===== src/rtl/mult_pkg.sv =====
// Shared types and default widths for the sequential Booth multiplier.
// Holds the controller state encoding used by the top-level FSM.
package mult_pkg;

  typedef enum logic [1:0] {
    IDLE,
    ITER,
    DONE
  } state_t;

  localparam int A_BITS_DEF = 8;
  localparam int B_BITS_DEF = 8;

endpackage


===== src/rtl/booth_step.sv =====
// One radix-2 Booth step: conditional add/sub of M into ACC, then arithmetic shift of {ACC,Q,QM1}.
// Purely combinational, zero latency; no flow control.
module booth_step #(
  parameter int A_bits = 8,
  parameter int B_bits = 8
) (
  input  logic [A_bits:0]   acc,
  input  logic [B_bits-1:0] q,
  input  logic              qm1,
  input  logic [A_bits:0]   m,
  output logic [A_bits:0]   acc_nxt,
  output logic [B_bits-1:0] q_nxt,
  output logic              qm1_nxt
);

  logic [A_bits:0] sum;

  always_comb begin
    sum = acc;
    case ({q[0], qm1})
      2'b01:   sum = acc + m;
      2'b10:   sum = acc - m;
      default: sum = acc;
    endcase
    // The bit leaving ACC enters the top of Q; ACC's sign is replicated.
    acc_nxt = {sum[A_bits], sum[A_bits:1]};
    q_nxt   = B_bits'({sum[0], q} >> 1);
    qm1_nxt = q[0];
  end

endmodule


===== src/rtl/booth_seq_multiplier.sv =====
// Sequential radix-2 Booth multiplier; S and END_MULT arrive B_bits edges after START is accepted.
// START is only sampled in IDLE; requests while busy are dropped, there is no other backpressure.
module booth_seq_multiplier
  import mult_pkg::*;
#(
  parameter int A_bits = A_BITS_DEF,
  parameter int B_bits = B_BITS_DEF
) (
  input  logic                     CLOCK,
  input  logic                     RESET,
  input  logic                     START,
  input  logic [A_bits-1:0]        A,
  input  logic [B_bits-1:0]        B,
  output logic [A_bits+B_bits-1:0] S,
  output logic                     END_MULT
);

  localparam int CW = $clog2(B_bits + 1);
  localparam logic [CW-1:0] LAST_STEP = CW'(B_bits - 1);

  state_t            state;
  logic [A_bits:0]   m;
  logic [A_bits:0]   acc;
  logic [B_bits-1:0] q;
  logic              qm1;
  logic [CW-1:0]     cnt;

  logic [A_bits:0]   acc_nxt;
  logic [B_bits-1:0] q_nxt;
  logic              qm1_nxt;

  booth_step #(
    .A_bits(A_bits),
    .B_bits(B_bits)
  ) u_step (
    .acc     (acc),
    .q       (q),
    .qm1     (qm1),
    .m       (m),
    .acc_nxt (acc_nxt),
    .q_nxt   (q_nxt),
    .qm1_nxt (qm1_nxt)
  );

  always_ff @(posedge CLOCK or posedge RESET) begin
    if (RESET) begin
      state    <= IDLE;
      m        <= '0;
      acc      <= '0;
      q        <= '0;
      qm1      <= 1'b0;
      cnt      <= '0;
      S        <= '0;
      END_MULT <= 1'b0;
    end else begin
      case (state)
        IDLE: begin
          END_MULT <= 1'b0;
          if (START) begin
            m     <= {A[A_bits-1], A};
            acc   <= '0;
            q     <= B;
            qm1   <= 1'b0;
            cnt   <= '0;
            state <= ITER;
          end
        end
        ITER: begin
          acc <= acc_nxt;
          q   <= q_nxt;
          qm1 <= qm1_nxt;
          cnt <= cnt + CW'(1);
          // The extra ACC bit is dropped: the product always fits A_bits+B_bits.
          if (cnt == LAST_STEP) begin
            S        <= {acc_nxt[A_bits-1:0], q_nxt};
            END_MULT <= 1'b1;
            state    <= DONE;
          end
        end
        DONE: begin
          END_MULT <= 1'b0;
          state    <= IDLE;
        end
        default: begin
          END_MULT <= 1'b0;
          state    <= IDLE;
        end
      endcase
    end
  end

endmodule


===== config.mk =====
export PLATFORM = ihp-sg13g2
export DESIGN_NAME = booth_seq_multiplier
export DESIGN_NICKNAME = d
export VERILOG_FILES = /design/src/rtl/mult_pkg.sv /design/src/rtl/booth_step.sv /design/src/rtl/booth_seq_multiplier.sv
export SDC_FILE = /design/constraint.sdc
export NUM_CORES = 1
export LEC_CHECK = 0
export BUFFER_PORTS_ARGS = -buffer_cell sg13g2_buf_1
export CORE_MARGIN = 25
export CORE_UTILIZATION = 55
export CTS_BUF_LIST = sg13g2_buf_8
export DETAILED_ROUTE_END_ITERATION = 6
export PLACE_DENSITY = 0.77
export REMOVE_ABC_BUFFERS = 1
export SYNTH_ARGS = -nofsm -noshare
export SYNTH_HDL_FRONTEND = slang
export SYNTH_SLANG_ARGS = --single-unit

===== constraint.sdc =====
create_clock -name CLOCK -period 2.25 [get_ports CLOCK]
set_input_delay 0.225 -clock CLOCK [delete_from_list [all_inputs] [get_ports CLOCK]]
set_output_delay 0.225 -clock CLOCK [all_outputs]
set_load 0.02 [all_outputs]

Yosys cells after proc, flatten, opt, wreduce, memory -nomap -nowiden. Cells that the tools add are included.

Equality and inequality tests: 6. Reductions and logical operators: 6. $add $sub $neg: 3. Mux-type cells: 14.

Operators by type and width (count): 9-bit one-hot mux with 2 select lines (2); 8-bit one-hot mux with 2 select lines (1); 9-bit adder (1); 9-bit two-way mux (1); 9-bit subtractor (1); 8-bit two-way mux (1); 4-bit one-hot mux with 2 select lines (1); 2-bit AND reduction (4); 4-bit by 1-bit adder with 4-bit output (second input constant) (1); 2-bit by 1-bit == test with 1-bit output (second input constant) (2); 4-bit by 3-bit == test with 1-bit output (second input constant) (1); 2-bit two-way mux (2); 4-bit two-way mux (1); 2-bit != test (second input constant) (2); 2-bit one-hot mux with 2 select lines (1); 1-bit two-way mux (3); 2-bit == test (second input constant) (1); 2-bit logical NOT (1); 1-bit one-hot mux with 2 select lines (1); 2-bit nonzero test (1).

Bits in registers: 49. Output and inout port bits: 17. Input port bits: 19.

Longest topological paths before layout. Gate-level depths: netlist (run 1).

Word-level depth: 3. Mapped depth: 13.

Cells and area by module. From an unflattened synthesis (run 1), not the netlist that was laid out.

Cell total of the unflattened synthesis: 264. Area total of the unflattened synthesis: 4931.4 um^2.

Modules (own cells, without submodules): booth_seq_multiplier (sequential area each 2400.5 um^2, cells each 152, times used 1, area each 3813.8 um^2); booth_step (sequential area each 0.0 um^2, cells each 112, times used 1, area each 1117.6 um^2).

Worst setup path before layout (run 1). Ideal clock, no wire load.

Path kind: register to register. Start point: register qm1. End point: register acc[4]. Setup slack: 0.578 ns. Stages on the path, launching flop included: 13. Path buffers: 2. Required time: 2.118 ns. Period minus slack after synthesis: 1.672 ns. Arrival time: 1.541 ns. Cell sequence: dfrbpq_1 > buf_16 > nand2b_2 > buf_8 > and3_1 > o21ai_1 > a221oi_1 > or2_1 > a21oi_2 > a221oi_1 > xnor2_1 > or4_1 > nand4_1.

Cells in the longest elaborated chain, start to end: 3.

RTL lines: start: declaration (RTL line booth_seq_multiplier.sv:25) `logic qm1;`; start signal: assignment (RTL line booth_seq_multiplier.sv:71) `qm1 <= qm1_nxt;`; 2-bit == test or 2-bit by 1-bit == test with 1-bit output (tied branches) (RTL line booth_step.sv:20) `case ({q[0], qm1})`; 9-bit one-hot mux with 2 select lines (*) (RTL line booth_step.sv:20); 9-bit one-hot mux with 2 select lines (*) (RTL line booth_seq_multiplier.sv:56) `case (state)`; end signal: assignment (RTL line booth_seq_multiplier.sv:69) `acc <= acc_nxt;`; end: declaration (RTL line booth_seq_multiplier.sv:23) `logic [A_bits:0] acc;`.

Every way passes the cells marked *; elsewhere a longest branch is shown, timed or not. A chain may end at the register's enable or synchronous reset.

Worst setup path in the final report (run 1).
Start point: register qm1. End point: register S[13].

Cells in the longest elaborated chain, start to end: 2.

RTL lines: 2-bit == test or 2-bit by 1-bit == test with 1-bit output (tied branches) (RTL line booth_step.sv:20); 9-bit one-hot mux with 2 select lines (*) (RTL line booth_step.sv:20); end signal: assignment (RTL line booth_seq_multiplier.sv:75) `S <= {acc_nxt[A_bits-1:0], q_nxt};`; end: declaration (RTL line booth_seq_multiplier.sv:14) `output logic [A_bits+B_bits-1:0] S,`.

Marked as above.

==> run metrics, run 1 <==
post-DP HPWL between 7000 and 8000 um; grt total ovfl 0; setup repair after global routing missed its margin no; PortBufs 35; ys flop type dfrbpq_1; first-pass GRT wire length between 15000 and 20000 um; Core Area 9117 sq um; synthesized area about 5200 sq um; Pwr Density 772.9 nW/um^2; I/O pin count 36; CP max-delay cell dfrbpq_1; clock latency on the worst-skew pair 170 ps; Final Cycle Share a little under 90%; fraction of layout cells with a size suffix above 1 ~3.6%; Rows 25; Starting Density 57.19%; GPL Wtd Cong 0.4811; Setup crit end kind register; post-layout minimum cycle time 1996 ps; cell with the most instances after synthesis dfrbpq_1; critical path, cell by cell nand2b_2 > buf_1 > nand2_1 > xnor2_1 > nor2b_1 > o21ai_1 > nand4_1 > buf_1 > and2_1 > nor3_1 > xnor2_1 > o21ai_1; synth warn 1; synthesized flop and latch total 48; RR Endpoint S[13]; largest net degree at the start of global routing 9; relative slew slack 80.99%; All-Layer GR Usage 6.281%; Root Driver buf_8; CTS H-tree lvls 3; CP bufs+invs 2; Vias 2533; diode count 0; fmax 501.0 MHz; Critical Path Stages 12; DR DRC count 0; max-cap viol count 0; cell count after synthesis ~340; critical path launch point type register; Fillers 483; Vias/cell ~6.5; Hold Path Class in2reg; syn avg cell area approximately 16 sq um; library cells used by synthesis 31; Pre-antenna DRT Iters 4; Post-CTS Setup Bufs 0; ANT nets after route 0; CP Max Fanout 8; status completed; CP Data Required Time between 2000 and 2500 ps; Yosys top cell by area dfrbpq_1; WL/cell between 20 and 25 um; CP peak stage delay between 200 and 250 ps; Die Wd about 150 um; Hold-fix buffers, CTS 0; CTS Buffer Depth 2; nets@finish a little over 400; Tapcells 0; Num Clock Sinks 48; initial antenna violation count 0; Die ar. around 22000 sq um; Worst Setup SP qm1; Hold Vio Cnt, Final 0; Worst-Margin Slew ~480 ps; Worst VDD drop between 0.01 and 0.015 V; Critical R2R Launch qm1; Post-synth top cells dfrbpq_1, nand2_1, o21ai_1; Area Growth Syn to Fin 8.420%; CP Class reg2reg; PostCTS Resize Cnt 0; crit path DAT 2050 ps; Post-Route WL 9553 um; CTS tree built; vias in the first global route between 2000 and 3000; 1st-iter DRT viols between 150 and 200; R2R Setup Slk 250 ps; skew final between 3 and 4 ps; final setup vio count 0; CTS Buf Count 9; Final TNS setup 0 ps; ranking of synthesized cells by area dfrbpq_1, o21ai_1, nand2_1, mux2_1, xnor2_1; worst setup path end S[13]; Leakage 0.2439 uW; max-slew violation count 0; max-fanout violation count 0; sequential element share of the synthesized area a little under half; Worst-path clk slew 30 ps; Synth top area share approximately 45%; R2R depth 12; kind of cell adding the most delay to the critical path simple AND/OR/NAND/NOR gates; Die H ~150 um; Core Util, Final about 62%
-- through the flow --
step                      cell area, sq um  std cells  setup WS (ps)  total power (uW)  hold WS [ps]
after floorplan                       4961        314          336.0              3328         271.1
after global placement                5441        380          374.6              3793         271.8
after detailed placement              5441        380          303.6              3862         275.0
after CTS                             5654        389          290.2              4378         201.7
after global routing                  5654        389          68.18              4695         201.2
final                                 5654        389          254.1              4370         212.8
-- placed cells by master, fill, tap and decap left out, drive strengths merged --
cell,n
a21o,7
a21oi,19
a221oi,7
a22oi,11
and2,13
and3,3
buf,75
dfrbpq,48
inv,20
mux2,12
nand2,40
nand2b,6
nand3,10
nand3b,4
nand4,6
nor2,23
nor2b,8
nor3,8
nor4,3
o21ai,38
or2,4
or3,1
or4,7
xnor2,13
xor2,3
-- flip-flops by register name, indices dropped and copies added (netlist names) --
signal,count
m,8
cnt,4
acc,8
END_MULT,1
S,16
qm1,1
state,2
q,8
-- kinds of logic after synthesis --
family | synth area share (%)
xor gates and xnor gates | 4.454
AOI/OAI and AO/OA | 16.07
buffers and inverters | 6.959
muxes | 4.176
DFF | 45.10
and+or+nand+nor | 23.24
-- per-layer routing --
layer / vias to the layer above / wire length [um] / global-route usage (%)
Metal5: - / 32 / 0
Metal4: 3 / 392 / 0
Metal3: 78 / 4007 / 9.529
Metal2: 1142 / 5121 / 16.40
Metal1: 1310 / - / -
-- power breakdown --
| part | internal, uW | total, uW | switching (uW) |
|---|---|---|---|
| sequential | 1740 | 1960 | 221 |
| clock | 294 | 493 | 199 |
| combinational | 791 | 1920 | 1130 |
-- tightest hold or removal path: stages --
cell	delay, ps
buf_1	50
nand2_1	30
o21ai_1	40
-- worst min path at each step --
stage	start	to	slack (ps)	cells after the start
after floorplan	q[7]	q[7]	270	2
after global placement	S[10]	S[10]	270	2
after detailed placement	S[13]	S[13]	280	2
after CTS	A[7]	m[7]	200	3
after global routing	A[4]	m[4]	200	3
final	A[4]	m[4]	210	3
-- area by class of cell --
| type | instances | area [sq um] | area share [%] |
|---|---|---|---|
| clock buffer | 9 | 212.3 | 3.755 |
| inverter | 20 | 108.9 | 1.926 |
| multi-input combinational | 246 | 2500 | 44.22 |
| sequential | 48 | 2351 | 41.59 |
| timing repair buffer | 66 | 480.8 | 8.504 |
Note: power is estimated with default switching activity, not from simulation.
==> run 2: changes to the inputs <==
ABC_CLOCK_PERIOD_IN_PS = 2000   (was unset)
clock period = 2 ns   (was 2.25 ns; I/O delays follow)
==> run 2 against run 1 <==
Flip-flop and latch count did not move. Power grew 16%. Via count increased by 0.24%. Worst hold slack got worse by 27 ps. Wire length increased by 3.0%. Clock skew about the same. Die area did not move. Utilization is 1.1 points higher. Maximum frequency grew 7.3%. Final cell count grew 2.3%. Non-clock buffer count is 9 higher. Largest power group is now combinational logic.
==> run metrics, run 2 (same netlist as run 1, synthesis figures left out) <==
R2R depth 11; skew final between 3 and 4 ps; DR DRC count 0; CP max-delay cell or4_1; post-layout minimum cycle time approximately 1900 ps; CP dominant cell by count or4_1; Critical R2R Launch m[0]; Root Driver buf_8; Area Growth Syn to Fin 10.30%; All-Layer GR Usage 6.268%; CP Data Required Time just over 2000 ps; kind of cell adding the most delay to the critical path simple AND/OR/NAND/NOR gates; CTS Buf Count 9; Setup crit end kind register; fmax 537.4 MHz; Hold-fix buffers, CTS 0; fraction of layout cells with a size suffix above 1 4.523%; crit path DAT around 1900 ps; pre-CTS setup slack roughly 120 ps; first-pass GRT wire length roughly 16000 um; Vias 2539; max reg flops 16; final setup vio count 0; Final Cycle Share 93.04%; Leakage approximately 0.24 uW; most frequent cells in the layout buf_1, dfrbpq_1, nand2_1; Worst-path clk slew 30 ps; PortBufs 35; initial antenna violation count 0; clock latency on the worst-skew pair around 170 ps; critical path launch point type register; Rows 25; max-cap viol count 0; CTS tree built; I/O pin count 36; R2R Setup Slk 140 ps; largest net degree at the start of global routing 9; worst setup path end S[14]; Hold Path Class in2reg; post-DP HPWL between 7000 and 8000 um; max-fanout violation count 0; Worst Setup SP m[0]; CP Class reg2reg; Die Wd between 100 and 150 um; grt total ovfl 0; WL/cell around 25 um; Worst VDD drop about 0.0075 V; CP bufs+invs 1; Tapcells 0; CTS Buffer Depth 2; Pwr Density roughly 880 nW/um^2; Hold Path Origin A[5]; CP peak stage delay 300 ps; relative slew slack between 70% and 80%; Post-Route WL 9840 um; Starting Density 57.19%; vias in the first global route between 2000 and 2500; Num Clock Sinks between 40 and 50; Biggest register S; diode count 0; Vias/cell 6.379; commonest non-fill, non-tap cell in the layout buf_1; Hold Vio Cnt, Final 0; final worst setup slack around 140 ps; nets@finish about 420; GPL Wtd Cong about 0.48; CTS H-tree lvls 3; status completed; critical path, cell by cell or4_1 > or4_1 > nand4_1 > nor3_1 > a22oi_1 > nand4_1 > buf_1 > a21oi_1 > or4_1 > a21oi_1 > nor4_1; Die ar. between 20000 and 25000 sq um; CP Max Fanout 7; Core Area just over 9000 sq um; RR Endpoint S[14]; Worst-Margin Slew 566.3 ps; Pre-antenna DRT Iters 4; ANT nets after route 0; Hold Crit Depth 3; 1st-iter DRT viols 175; Critical Path Stages 11; total power roughly 5000 uW; Die H roughly 150 um; max-slew violation count 0
-- run 2: cell count changes in the layout (fill, tap and decap cells not counted) --
| cell | previous run | this run |
|---|---|---|
| a21oi_1 | 17 | 16 |
| a21oi_2 | 2 | 3 |
| buf_1 | 65 | 73 |
| nor3_2 | 0 | 1 |
| buf_8 | 9 | 10 |
| nor2_1 | 23 | 22 |
| nor2_2 | 0 | 1 |
| nor3_1 | 8 | 7 |
-- run 2: what timing repair did --
action / CTS / global route
setup buffers: 0 / 5
endpoints found under the setup margin: 0 / 4
resized for setup: 0 / 6
-- run 2: layout make-up --
| class | instances | area [sq um] |
|---|---|---|
| fillers | 487 | 3366 |
| multi-input cells | 246 | 2517 |
| flip-flops and latches | 48 | 2351 |
| repair buffers | 75 | 562.5 |
| clock buffers | 9 | 212.3 |
| inverters | 20 | 108.9 |
-- run 2: metal layers --
layer   wire (um)  share of wire [%]  vias up  GRT usage (%)
Metal5          0                  0        -              0
Metal4        425                4.3        0              0
Metal3       3951                 40       85          8.864
Metal2       5462                 56     1129          17.21
Metal1          -                  -     1325              -
-- run 2: how the worst min path moves through the flow --
| stage | end | slack, ps |
|---|---|---|
| floorplan | q[7] | 270 |
| global placement | S[9] | 270 |
| detailed placement | S[15] | 280 |
| CTS | m[5] | 180 |
| global route | m[5] | 180 |
| finish | m[5] | 190 |
-- run 2: worst register-to-register path, stage by stage (launching register included) --
cell	delay (ps)
dfrbpq_1	200
or4_1	300
or4_1	190
nand4_1	90
nor3_1	60
a22oi_1	90
nand4_1	160
buf_1	170
a21oi_1	150
or4_1	120
a21oi_1	70
nor4_1	130
-- run 2: through the flow --
step | utilization (%) | hold WS, ps | std cells | area, sq um | TNS [ps]
after floorplan | - | 271.1 | 314 | 4961 | 0
after detailed placement | 60.00 | 276.5 | 384 | 5470 | 0
after global routing | 63.08 | 179.9 | 398 | 5752 | -8.597
after global placement | 60.00 | 271.3 | 384 | 5470 | 0
final | 63.08 | 185.7 | 398 | 5752 | 0
after CTS | 62.33 | 175.6 | 393 | 5683 | 0
-- run 2: power by group --
| part | internal (uW) | switching, uW | total [uW] |
|---|---|---|---|
| clock network | 330 | 223 | 554 |
| registers | 1950 | 260 | 2210 |
| logic | 965 | 1320 | 2280 |
==> run 3: changes to the inputs <==
RECOVER_POWER = 100   (was unset)
==> run 3 against run 2 <==
Non-clock buffer count is the same. Design area is essentially flat. First-iteration DRC count shrank 7.4%. Wire length is essentially flat. Sequential power is essentially flat. Setup slack gained 1.7 ps. Power is essentially flat. Register-to-register slack is essentially flat. Sequential share of layout area is essentially flat. Critical path depth is the same.
==> run metrics, run 3 (same netlist as run 1, synthesis figures left out) <==
status completed; sequential cell area between 2000 and 2500 sq um; Hold Vio Cnt, Final 0; CTS tree built; total power 5045 uW; diode count 0; RR Endpoint S[14]; Pre-antenna DRT Iters 4; CTS Buffer Depth 2; Vias/cell between 6 and 7; Critical R2R Launch m[0]; CP max-delay cell or4_1; Hold-fix buffers, CTS 0; worst setup path end S[14]; Clock Power Share a little over a tenth; R2R Setup Slk between 100 and 150 ps; Critical Path Stages 11; GPL Wtd Cong between 0.4 and 0.5; grt total ovfl 0; Hold Path Class in2reg; first-pass GRT wire length around 16000 um; commonest non-fill, non-tap cell in the layout buf_1; Vias 2541; Reg power frac about 44%; kind of cell adding the most delay to the critical path simple AND/OR/NAND/NOR gates; pre-CTS setup slack 119.7 ps; max reg flops 16; final setup vio count 0; 1st-iter DRT viols between 150 and 200; Die ar. between 20000 and 25000 sq um; CP Class reg2reg; Net Sw Frac 35.62%; Worst-path clk slew about 30 ps; Final TNS setup 0 ps; Biggest register S; critical path launch point type register; Die H approximately 150 um; Worst VDD drop between 0.007 and 0.008 V; Setup crit end kind register; All-Layer GR Usage approximately 6.3%; post-layout minimum cycle time 1859 ps; area of the multi-input gates 2517 sq um; Die Wd 147.4 um; Core Area a little over 9000 sq um; Starting Density 57.19%; Rows 25; max-slew violation count 0; CTS H-tree lvls 3; most frequent cells in the layout buf_1, dfrbpq_1, nand2_1; R2R depth 11; WL/cell between 20 and 25 um; CP Max Fanout 7; nets@finish 419; fraction of layout cells with a size suffix above 1 about 4.3%; Fillers ~500; Area Growth Syn to Fin 10.26%; CP bufs+invs 1; Switching Power roughly 1800 uW; Pwr Density 877.4 nW/um^2; largest net degree at the start of global routing 9; critical path, cell by cell or4_1 > or4_1 > nand4_1 > nor3_1 > a22oi_1 > nand4_1 > buf_1 > a21oi_1 > or4_1 > a21oi_1 > nor4_1; PortBufs 35; Num Clock Sinks 48; Tapcells 0; vias in the first global route around 2500; CP Data Required Time 2030 ps; Worst Setup SP m[0]; I/O pin count 36; post-DP HPWL approximately 7700 um; Logic pwr share a little under half; CP peak stage delay 300 ps; final worst setup slack 140.9 ps; Worst-Margin Slew between 600 and 700 ps; initial antenna violation count 0; max-fanout violation count 0; ANT nets after route 0; skew final around 2.8 ps; max-cap viol count 0; Layout Cells excl Fill between 300 and 400; Post-Route WL approximately 9800 um; Final Cycle Share 92.95%; Leakage between 0.2 and 0.25 uW; crit path DAT 1890 ps; relative slew slack between 70% and 80%; DR DRC count 0; fmax between 500 and 600 MHz; CP dominant cell by count or4_1; placed cell count 384; Pint 3247 uW; CTS Buf Count 9; clock latency on the worst-skew pair between 150 and 200 ps; Root Driver buf_8
[run 3: changes by cell type in the layout (fill, tap and decap cells not counted)]
cell,delta
buf_2,-1
buf_1,+1
[run 3: worst register-to-register path: stages, from the launching register on]
cell,delay [ps]
dfrbpq_1,200
or4_1,300
or4_1,190
nand4_1,90
nor3_1,60
a22oi_1,90
nand4_1,160
buf_1,170
a21oi_1,150
or4_1,120
a21oi_1,70
nor4_1,130
[run 3: how the worst min path moves through the flow]
stage / slack (ps) / start / to / cells past startpoint
3_3_place_gp: 270 / S[9] / S[9] / 2
6_report: 190 / A[5] / m[5] / 3
2_1_floorplan: 270 / q[7] / q[7] / 2
3_5_place_dp: 280 / S[15] / S[15] / 2
4_1_cts: 180 / A[5] / m[5] / 3
5_1_grt: 180 / A[5] / m[5] / 3
[run 3: final cells by class]
type	instances	share of cell area, %
clock buffer	9	3.692
timing repair buffer	75	9.751
sequential	48	40.90
multi-input combinational	246	43.77
inverter	20	1.893
[run 3: through the flow]
stage	util [%]	area, sq um	hold WS [ps]
after floorplan	-	4961	271.1
after global placement	60.00	5470	271.3
after detailed placement	60.00	5470	276.5
after CTS	62.33	5683	175.6
after global routing	63.06	5750	179.9
final	63.06	5750	186.7
[run 3: routing by layer]
metal,track usage (%),vias to the layer above,wire (um)
Metal1,-,1324,-
Metal3,8.864,90,3965
Metal2,17.21,1127,5401
Metal5,0,-,0
Metal4,0,0,466
[run 3: what timing repair did]
action                                 in CTS  in global routing
setup buffers                               0                  5
endpoints found under the hold margin       0                  0
setup endpoints to repair                   0                  4
gates resized for setup                     0                  6
[run 3: power by group through the flow]
stage	clock network, uW	logic [uW]	registers [uW]
2_1_floorplan	0	1460	2280
3_3_place_gp	0	2100	2200
3_5_place_dp	0	2170	2220
4_1_cts	566	2190	2210
5_1_grt	601	2560	2260
6_report	554	2280	2210
